$ cat src/rtl/req_arbiter8.sv
// Eight-way request arbiter: fixed-priority or round-robin grant with hold limit.
// Registered one-hot grant plus encoded index; one idle bubble between owners.
module req_arbiter8 #(
    parameter int MAX_HOLD = 16,
    parameter int HOLD_W   = (MAX_HOLD < 1) ? 1 : $clog2(MAX_HOLD + 1)
) (
    input  logic       clk,
    input  logic       rst_n,
    input  logic       enable,
    input  logic       mode,
    input  logic [7:0] req,
    output logic [7:0] grant,
    output logic [2:0] grant_idx,
    output logic       grant_valid,
    output logic       timeout_pulse
);

    typedef enum logic {IDLE, BUSY} state_t;

    state_t            state, state_nx;
    logic [HOLD_W-1:0] hold, hold_nx;
    logic [2:0]        last_idx, last_nx;
    logic [7:0]        grant_nx;
    logic [2:0]        idx_nx;
    logic              valid_nx;
    logic              to_nx;

    logic [2:0] fix_idx;
    logic [2:0] rr_idx;
    logic [2:0] cand;
    logic [2:0] win_idx;
    logic       owner_req;
    logic       timed_out;

    always_comb begin
        fix_idx = 3'd0;
        for (int i = 0; i < 8; i++) begin
            if (req[i]) fix_idx = 3'(i);
        end
    end

    // Scan down so the nearest index after last_idx is the final writer.
    always_comb begin
        rr_idx = 3'd0;
        cand   = 3'd0;
        for (int k = 8; k >= 1; k--) begin
            cand = last_idx + 3'(k);
            if (req[cand]) rr_idx = cand;
        end
    end

    assign win_idx   = mode ? rr_idx : fix_idx;
    assign owner_req = req[grant_idx];
    assign timed_out = (MAX_HOLD != 0) && (hold == HOLD_W'(MAX_HOLD));

    always_comb begin
        state_nx = state;
        hold_nx  = hold;
        last_nx  = last_idx;
        grant_nx = grant;
        idx_nx   = grant_idx;
        valid_nx = grant_valid;
        to_nx    = 1'b0;
        unique case (state)
            IDLE: begin
                grant_nx = 8'd0;
                idx_nx   = 3'd0;
                valid_nx = 1'b0;
                hold_nx  = '0;
                if (enable && (req != 8'd0)) begin
                    state_nx = BUSY;
                    grant_nx = 8'd1 << win_idx;
                    idx_nx   = win_idx;
                    valid_nx = 1'b1;
                    hold_nx  = HOLD_W'(1);
                    last_nx  = win_idx;
                end
            end
            BUSY: begin
                if (!enable || !owner_req || timed_out) begin
                    state_nx = IDLE;
                    grant_nx = 8'd0;
                    idx_nx   = 3'd0;
                    valid_nx = 1'b0;
                    hold_nx  = '0;
                    to_nx    = enable && owner_req;
                end else if (hold != {HOLD_W{1'b1}}) begin
                    hold_nx = hold + HOLD_W'(1);
                end
            end
            default: state_nx = IDLE;
        endcase
    end

    always_ff @(posedge clk or negedge rst_n) begin
        if (!rst_n) begin
            state         <= IDLE;
            hold          <= '0;
            last_idx      <= 3'd7;
            grant         <= 8'd0;
            grant_idx     <= 3'd0;
            grant_valid   <= 1'b0;
            timeout_pulse <= 1'b0;
        end else begin
            state         <= state_nx;
            hold          <= hold_nx;
            last_idx      <= last_nx;
            grant         <= grant_nx;
            grant_idx     <= idx_nx;
            grant_valid   <= valid_nx;
            timeout_pulse <= to_nx;
        end
    end

endmodule

$ cat config.mk
export PLATFORM = asap7
export DESIGN_NAME = req_arbiter8
export DESIGN_NICKNAME = d
export VERILOG_FILES = /design/src/rtl/req_arbiter8.sv
export SDC_FILE = /design/constraint.sdc
export NUM_CORES = 1
export LEC_CHECK = 0
export BUFFER_PORTS_ARGS = -buffer_cell BUFx4_ASAP7_75t_R
export CAP_MARGIN = 20
export CORE_UTILIZATION = 53
export CORNER = WC
export DETAILED_ROUTE_END_ITERATION = 6
export GPL_ROUTABILITY_DRIVEN = 0
export HOLD_SLACK_MARGIN = 8.0
export PLACE_DENSITY = 0.78
export SLEW_MARGIN = 25
export SYNTH_ARGS = -nofsm -noshare
export SYNTH_HDL_FRONTEND = slang
export SYNTH_SLANG_ARGS = --single-unit
$ cat constraint.sdc
# times in ps, capacitances in fF
create_clock -name clk -period 550 [get_ports clk]
set_input_delay 82.5 -clock clk [delete_from_list [all_inputs] [get_ports clk]]
set_output_delay 82.5 -clock clk [all_outputs]
set_load 0.5 [all_outputs]
==> impl_metrics.py, run 1 <==
metrics = {
    "status": {
        "status": "finished, violations left",
        "violations": "negative setup slack",
    },
    "drt": {
        "drt-total-wl_um": 574,
        "drc": 0,
        "viasPerCell": 6.69,
        "drtAntennaViolNets": 0,
        "routedWlPerCell_um": 1.67,
        "drt_iter0_markers": 56,
        "vias": 2300,
        "first_pass_iters": 4,
    },
    "grt": {
        "overflow": 0,
        "grtUsageTotal_pct": 8.07,
        "grt_pass1_wl_um": 922,
        "grt_pass1_vias": 2088,
        "grt_max_degree": 23,
    },
    "cts": {
        "clkLatencyLatePin_ps": 72,
        "cts_tree": "built",
        "cts_sinks": 22,
        "cts_max_level": 1,
        "cts_made_buffers": 3,
        "clkTransAtPathRegs_ps": 61,
        "clockBufferDepth": 2,
        "clockRootBuffer": "BUFx2",
    },
    "timing": {
        "post-route-min-period_ps": 553,
        "fin_crit_sh_pct": 101,
        "final_hold_viol_count": 0,
        "worst_pin_slew_ps": 90.5,
        "setup_viol": 4,
        "fmax_mhz": 1810,
        "fin_worst_skew_ps": 7.15,
        "slew_violations": 0,
        "finalSetupTns_ps": -4.15,
        "setup_ws_ps": -2.94,
        "rsz0062_at_grt": "yes",
        "relSlewSlack_pct": 71.7,
    },
    "layout": {
        "antennaDiodeCount": 0,
        "nets": 303,
        "drive_gt1_share_pct": 43.1,
        "area_delta_synth_final_pct": 21.9,
    },
    "floorplanning": {
        "start_util_pct": 53.9,
        "die_height_um": 9.38,
        "die_area_um2": 87.9,
        "die_w_um": 9.38,
        "core_area_um2": 53.5,
        "rows": 27,
        "io_pins": 25,
    },
    "synth": {
        "yosysSeqAreaShare_pct": 28.9,
        "synth-async-reset-ratio_pct": 100,
        "yosys.cell_types.count": 34,
        "syn-cell-area_um2": 28.9,
        "synth-seq-cells": 22,
        "synth-main-ff-cell": "DFFASRHQNx1",
        "synth.avg_cell_area_um2": 0.124,
        "yosysWarningCount": 1,
        "synthCells": 233,
    },
    "pwr": {
        "powerDensity_nw_per_um2": 10900,
        "power.leakage_nw": 356,
        "ir_drop_uv": 2530,
    },
    "worst_hold_path": {
        "hp-class": "primary input to asynchronous set/reset pin",
    },
    "critical_path": {
        "critPathMaxFanout": 6,
        "cp.arrival_ps": 599,
        "cp.required_ps": 597,
        "r2r_slack_ps": -3,
        "cp-end-kind": "flip-flop",
        "worstSetupStartpointType": "flip-flop",
        "crit_type": "flip-flop to flip-flop",
    },
    "place": {
        "hpwl_um": 468,
        "port_buffers": 24,
        "pre_cts_ws_ps": -0.509,
    },
    "job": {
        "maxCapViolations": 0,
    },
}
[sequential cells by signal, summed over array words and instances (netlist names)]
register,cells
grant,8
grant_idx,3
grant_valid,1
hold,5
last_idx,3
state,1
timeout_pulse,1
[cells by family (layout without fill, tap and decap cells)]
group	Yosys count	after routing	share of synthesized area, %
and+or+nand+nor	74	74	23.9
other	1	22	0.152
AOI/OAI and AO/OA	78	78	32.6
buffers and inverters	50	86	10.0
xor gates and xnor gates	8	8	4.45
DFF	22	22	28.9
[cells in the final DEF (no fill, tap or decap), types with 4 or more instances in the layout]
cell type	instances
INVx1	29
BUFx4	24
OA211x2	23
BUFx2	22
DFFASRHQNx1	22
TIEHIx1	22
OR3x1	20
NAND2x1	17
AO21x1	13
OA21x2	11
AND2x2	8
AO32x1	8
OR2x2	7
OAI21x1	7
XNOR2x2	6
NOR2x1	5
AND3x1	5
BUFx6f	4
[final timing paths]
check | start | cells past startpoint | end
max in group asynchronous | rst_n | 2 | last_idx[1]
worst min register to register | grant[3] | 2 | grant[3]
worst min-delay path | rst_n | 2 | grant_idx[0]
min in group clk | enable | 4 | hold[2]
worst max register to register | last_idx[1] | 9 | grant_idx[1]
worst max-delay path | last_idx[1] | 9 | grant_idx[1]
[metrics by stage]
step / instances / power, W / util [%] / instance area (um2) / hold slack, ps
2_1_floorplan: 254 / 0.000299 / - / 29.8 / 39.7
3_3_place_gp: 331 / 0.000343 / 63.0 / 33.8 / 99.4
3_5_place_dp: 331 / 0.000346 / 63.0 / 33.8 / 100
4_1_cts: 337 / 0.000366 / 64.0 / 34.3 / 8.95
5_1_grt: 344 / 0.000396 / 65.7 / 35.2 / 29.2
6_report: 344 / 0.000382 / 65.7 / 35.2 / 32.4
[critical path, stage by stage (launching register included)]
cell	delay [ps]
DFFASRHQNx1	119
BUFx6f	44
NAND2x1	20
OA211x2	63
OR3x1	52
AND2x2	36
OA221x2	54
OA211x2	53
OAI21x1	39
AO22x1	45
[cells in the mapped netlist, drive strengths merged (7+ instances only)]
cell type	instances	area share [%]
AND2	10	3.0
AO21	13	3.9
AO32	8	3.2
BUF	18	5.1
DFFASRHQN	22	29
INV	32	4.9
NAND2	18	5.7
OA21	11	3.9
OA211	23	9.3
OAI21	7	2.8
OR2	7	2.1
OR3	20	6.1
[metal layers]
layer  up-vias  global-route usage, %  routed length [um]
M4           8                   2.25                  64
M5           0                   1.32                   6
M6           0                      0                   0
M1         909                      -                   -
M2        1245                   17.9                 206
M7           -                      0                   0
M3         138                   17.2                 296
[layout make-up]
type	instances	area (um2)
fill	289	18.4
multi-input combinational	160	17.9
sequential	22	8.34
timing repair buffer	50	4.68
tap	54	1.57
inverter	32	1.44
tie	22	0.962
clock buffer	3	0.219
clock inverter	1	0.0729
[power breakdown]
part           switching, W  internal, W
Combinational      0.000146     0.000168
Clock             0.0000117   0.00000507
Sequential       0.00000791    0.0000429
Total              0.000166     0.000216
[repair_timing]
item                                    4_1_cts  5_1_grt
endpoints found under the hold margin         0       15
setup buffers                                 0        6
pin swaps                                     5       11
gates cloned                                  2        0
endpoints found under the setup margin        8       13
gates resized for setup                       2        9
hold buffers                                  0        1
Power figures use the tool's default switching activity.
==> inputs of run 2 (changes only) <==
CORE_UTILIZATION = 50   (was 53)
PLACE_DENSITY = 0.74   (was 0.78)
==> run 2 against run 1 <==
Against the previous run:
- the flow now finishes without violations
- die area up 4.7%
- register-to-register slack better by 4 ps
- non-clock buffer count down 3
- combinational power up 2%
- design area about the same
- wire length up 1.6%
- first-iteration DRC count down 20%
- critical path depth unchanged
- count of clock-buffer cells in the layout unchanged
- worst hold slack worse by 3.0 ps
- cell count down 0.87%
- critical endpoint is now grant[0]
- largest cell class unchanged
==> impl_metrics.py, run 2 (same netlist as run 1, synthesis figures left out) <==
metrics = {
    "critical_path": {
        "critPathMaxFanout": 7,
        "worstSetupStartpointType": "flip-flop",
        "r2r_slack_ps": 0.8,
        "cp-end-kind": "flip-flop",
        "reg2regPathDepth": 9,
        "cp.arrival_ps": 624,
        "cp.required_ps": 625,
        "rr_endpoint": "grant[0]",
        "r2r-start": "last_idx[1]",
        "crit_type": "flip-flop to flip-flop",
    },
    "floorplanning": {
        "start_util_pct": 52.4,
        "die_area_um2": 92.1,
        "die_height_um": 9.60,
        "io_pins": 25,
        "rows": 27,
        "core_area_um2": 55.1,
        "die_w_um": 9.60,
    },
    "drt": {
        "routedWlPerCell_um": 1.71,
        "wl_m2_um": 231,
        "first_pass_iters": 3,
        "drt-total-wl_um": 583,
        "drt_iter0_markers": 45,
        "wl_m3_um": 278,
        "viasPerCell": 6.85,
        "dr_wl_m4_um": 66,
        "drc": 0,
        "vias": 2335,
        "drtAntennaViolNets": 0,
    },
    "pwr": {
        "ir_drop_uv": 2570,
        "power.leakage_nw": 356,
        "powerDensity_nw_per_um2": 11000,
    },
    "timing": {
        "fmax_mhz": 1820,
        "post-route-min-period_ps": 549,
        "finalSetupTns_ps": 0,
        "relSlewSlack_pct": 73.3,
        "rsz0062_at_grt": "yes",
        "setup_ws_ps": 0.850,
        "setup_viol": 0,
        "fin_crit_sh_pct": 99.8,
        "final_hold_viol_count": 0,
        "slew_violations": 0,
        "worst_pin_slew_ps": 85.6,
        "fin_worst_skew_ps": 10.7,
    },
    "layout": {
        "area_delta_synth_final_pct": 21.8,
        "n_fill_cell": 328,
        "regMostFlops": "grant",
        "nets": 300,
        "antennaDiodeCount": 0,
        "drive_gt1_share_pct": 42.9,
        "final_area_um2": 35.2,
        "final_util_pct": 63.8,
        "largest_reg_flops": 8,
        "reg_top3": "grant: 8 flops, hold: 5 flops",
        "fin_cells": 341,
        "mostFrequentLayoutCells": "29 x INVx1, 24 x BUFx4, 23 x OA211x2",
        "final_common_cell": "INVx1",
    },
    "cts": {
        "clockRootBuffer": "BUFx2",
        "clkLatencyLatePin_ps": 74,
        "clkTransAtPathRegs_ps": 65,
        "cts_made_buffers": 3,
        "cts_max_level": 1,
        "cts_tree": "built",
        "cts_sinks": 22,
        "clockBufferDepth": 2,
    },
    "grt": {
        "grt_pass1_vias": 2076,
        "overflow": 0,
        "grt_pass1_wl_um": 949,
        "grt_max_degree": 23,
        "grtUsageTotal_pct": 8.09,
    },
    "worst_hold_path": {
        "hp-class": "primary input to asynchronous set/reset pin",
    },
    "place": {
        "pre_cts_ws_ps": -6.32,
        "postPlaceCellArea_um2": 33.6,
        "dp.cells": 329,
        "port_buffers": 24,
        "hpwl_um": 461,
    },
    "status": {
        "status": "complete, no violations",
    },
    "job": {
        "maxCapViolations": 0,
    },
}
==> run 2: cell count changes in the layout (fill, tap and decap cells not counted), sizes merged <==
cell  change
BUF       -3
==> run 2: what timing repair did <==
item | CTS | global route
setup buffers | 1 | 4
gates resized for setup | 1 | 15
gates cloned | 2 | 0
hold endpoints to repair | 0 | 4
hold buffers | 0 | 1
pin swaps | 5 | 13
setup endpoints to repair | 9 | 12
==> run 2: final cells by class <==
cell class	count	area (um2)	area share, %
repair buffers	47	4.52	12.9
well taps	54	1.57	4.48
multi-input cells	160	18.0	51.3
inverters	32	1.44	4.11
clock buffers	3	0.219	0.622
tie cells	22	0.962	2.74
clock inverters	1	0.0729	0.207
flip-flops and latches	22	8.34	23.7
==> run 2: power breakdown <==
part	internal (W)	leakage, nW	switching, W
Combinational	0.000170	307	0.000149
Clock	0.00000506	3.89	0.0000116
Sequential	0.0000429	44.9	0.00000702
==> run 2: routing by layer <==
layer	up-vias	part of all wire [%]	GRT usage, %
M3	148	48	15.5
M2	1275	40	20.6
M6	0	0	0
M1	902	-	-
M5	0	1.2	0.905
M7	-	0	0
M4	10	11	2.28
==> run 2: worst max path at each step <==
stage,start,endpoint,slack [ps],cells past startpoint
finish,last_idx[1],grant[0],0.8,9
global route,last_idx[1],grant[0],-9,9
CTS,last_idx[1],grant[7],-2,9
detailed placement,last_idx[1],grant[7],-6,9
global placement,last_idx[1],grant[6],3,9
floorplan,last_idx[1],grant[0],1,10
==> run 2: per-stage QoR <==
stage	hold slack [ps]	total power (W)
after global routing	31.0	0.000400
after floorplan	39.7	0.000299
final	29.4	0.000385
after CTS	10.1	0.000366
after global placement	99.2	0.000344
after detailed placement	100	0.000346
==> run 2: critical path, cell delays in order (launching register included) <==
cell,delay [ps]
DFFASRHQNx1,120
BUFx6f,46
BUFx6f,29
OA211x2,52
OR3x1,62
AND2x2,44
AND3x1,26
OA211x2,57
OR3x1,61
AO32x1,53
==> inputs of run 3 (changes only) <==
==> constraint.sdc (replaced) <==
# times in ps, capacitances in fF
create_clock -name clk -period 550 [get_ports clk]
set_input_delay 110 -clock clk [delete_from_list [all_inputs] [get_ports clk]]
set_output_delay 110 -clock clk [all_outputs]
set_load 0.5 [all_outputs]
==> run 3 against run 2 <==
Against the previous run:
- sequential cell count unchanged
- count of clock-buffer cells in the layout did not move
- non-clock buffer count unchanged
- combinational power decreased by 2%
- worst hold slack gained 6.7 ps
- sequential share of layout area is 0.12 points higher
- utilization down 0.32 points
- sequential power hardly changed
- die area unchanged
- via count decreased by 1.8%
- critical endpoint is now grant[6]
==> impl_metrics.py, run 3 (same netlist as run 1, synthesis figures left out) <==
metrics = {
    "cts": {
        "hold_buffers": 0,
        "clkLatencyLatePin_ps": 73,
        "cts_made_buffers": 3,
        "clkTransAtPathRegs_ps": 64,
        "clockRootBuffer": "BUFx2",
        "cts_max_level": 1,
        "clockBufferDepth": 2,
        "cts_sinks": 22,
        "cts_tree": "built",
    },
    "layout": {
        "drive_gt1_share_pct": 42.5,
        "final_area_um2": 35.0,
        "nets": 300,
        "regMostFlops": "grant",
        "n_fill_cell": 311,
        "reg_top3": "grant: 8 flops, hold: 5 flops",
        "mostFrequentLayoutCells": "29 x INVx1, 24 x BUFx4, 23 x OA211x2",
        "largest_reg_flops": 8,
        "final_common_cell": "INVx1",
        "area_delta_synth_final_pct": 21.2,
        "antennaDiodeCount": 0,
    },
    "timing": {
        "fmax_mhz": 1830,
        "fin_worst_skew_ps": 9.55,
        "post-route-min-period_ps": 546,
        "rsz0062_at_grt": "yes",
        "final_hold_viol_count": 0,
        "setup_ws_ps": 4.31,
        "fin_crit_sh_pct": 99.2,
        "setup_viol": 0,
        "relSlewSlack_pct": 73.7,
        "worst_pin_slew_ps": 84.1,
        "slew_violations": 0,
    },
    "floorplanning": {
        "io_pins": 25,
        "core_area_um2": 55.1,
        "die_area_um2": 92.1,
        "rows": 27,
        "die_w_um": 9.60,
        "start_util_pct": 52.4,
        "die_height_um": 9.60,
    },
    "critical_path": {
        "cp.arrival_ps": 595,
        "cp.required_ps": 599,
        "crit_path_cell_trace": "BUFx6f, AND2x4, XNOR2x2, OR3x1, AND2x2, OA221x2, OA211x2, OAI21x1, AO32x1",
        "critPathMaxFanout": 7,
        "crit_type": "flip-flop to flip-flop",
        "cp_slowest_cell": "DFFASRHQNx1",
        "max_stage_delay_ps": 114,
        "cp-end-kind": "flip-flop",
        "worstSetupStartpointType": "flip-flop",
    },
    "worst_hold_path": {
        "hp-class": "primary input to asynchronous set/reset pin",
    },
    "pwr": {
        "powerDensity_nw_per_um2": 10900,
        "ir_drop_uv": 2540,
        "power.leakage_nw": 355,
    },
    "drt": {
        "first_pass_iters": 3,
        "drt-total-wl_um": 554,
        "viasPerCell": 6.73,
        "vias": 2294,
        "routedWlPerCell_um": 1.62,
        "drtAntennaViolNets": 0,
        "drc": 0,
        "drt_iter0_markers": 32,
    },
    "grt": {
        "grtUsageTotal_pct": 7.88,
        "grt_pass1_vias": 2118,
        "globalRoutem3Util_pct": 15.6,
        "grt_use_m2_pct": 19.1,
        "overflow": 0,
        "use_m4_pct": 2.33,
        "grt_pass1_wl_um": 929,
        "grt_busiest_layer": "M2",
        "grt_max_degree": 23,
    },
    "place": {
        "pre_cts_ws_ps": -1.17,
        "postPlaceCellArea_um2": 34.0,
        "hpwl_um": 447,
        "port_buffers": 24,
    },
    "job": {
        "maxCapViolations": 0,
    },
    "status": {
        "status": "complete, no violations",
    },
}
run 3: cell type report:
| type | count | area [um2] | share of cell area (%) |
|---|---|---|---|
| clock buffer | 3 | 0.219 | 0.625 |
| clock inverter | 1 | 0.0729 | 0.208 |
| tie | 22 | 0.962 | 2.75 |
| tap | 54 | 1.57 | 4.50 |
| sequential | 22 | 8.34 | 23.8 |
| timing repair buffer | 47 | 4.48 | 12.8 |
| inverter | 32 | 1.44 | 4.13 |
| multi-input combinational | 160 | 17.9 | 51.1 |
run 3: power breakdown:
| group | leakage (nW) | total, W | internal [W] | switching (W) |
|---|---|---|---|---|
| clock | 3.89 | 0.0000168 | 0.00000506 | 0.0000118 |
| combinational | 306 | 0.000313 | 0.000167 | 0.000146 |
| sequential | 44.9 | 0.0000503 | 0.0000429 | 0.00000734 |
run 3: worst paths after layout:
kind,from,to,slack [ps],depth (start not counted)
setup / recovery,last_idx[1],grant[6],4,9
hold / removal,rst_n,hold[0],36,1
setup reg to reg,last_idx[1],grant[6],4,9
hold reg to reg,grant[1],grant[1],98,2
max in group asynchronous,rst_n,last_idx[1],452,1
min in group clk,grant[1],grant[1],98,2
run 3: worst max-delay path: cells and delay by family, from the launching register on:
family,cells,cell delay [ps]
xor+xnor,1,55
compound gates,4,190
buf+inv,1,44
simple gates,3,120
flops,1,114
run 3: metrics by stage:
stage | hold WS, ps | power (W) | std cells | TNS [ps] | util [%]
global placement | 99.1 | 0.000347 | 333 | 0 | 61.6
CTS | 37.7 | 0.000369 | 339 | 0 | 62.7
global route | 34.3 | 0.000397 | 341 | -69.2 | 63.5
floorplan | 67.2 | 0.000299 | 254 | 0 | -
detailed placement | 100 | 0.000348 | 333 | -1.17 | 61.6
finish | 36.2 | 0.000380 | 341 | 0 | 63.5
run 3: what timing repair did:
| item | CTS | global route |
|---|---|---|
| endpoints found under the setup margin | 5 | 12 |
| gates resized for setup | 3 | 7 |
| gates cloned | 2 | 0 |
| pin swaps | 6 | 9 |
| setup buffers | 0 | 2 |
run 3: layer usage:
layer  up-vias  routed length [um]
M7           -                   0
M6           0                   0
M5           0                   8
M4          10                  61
M3         127                 268
M2        1254                 216
M1         903                   -
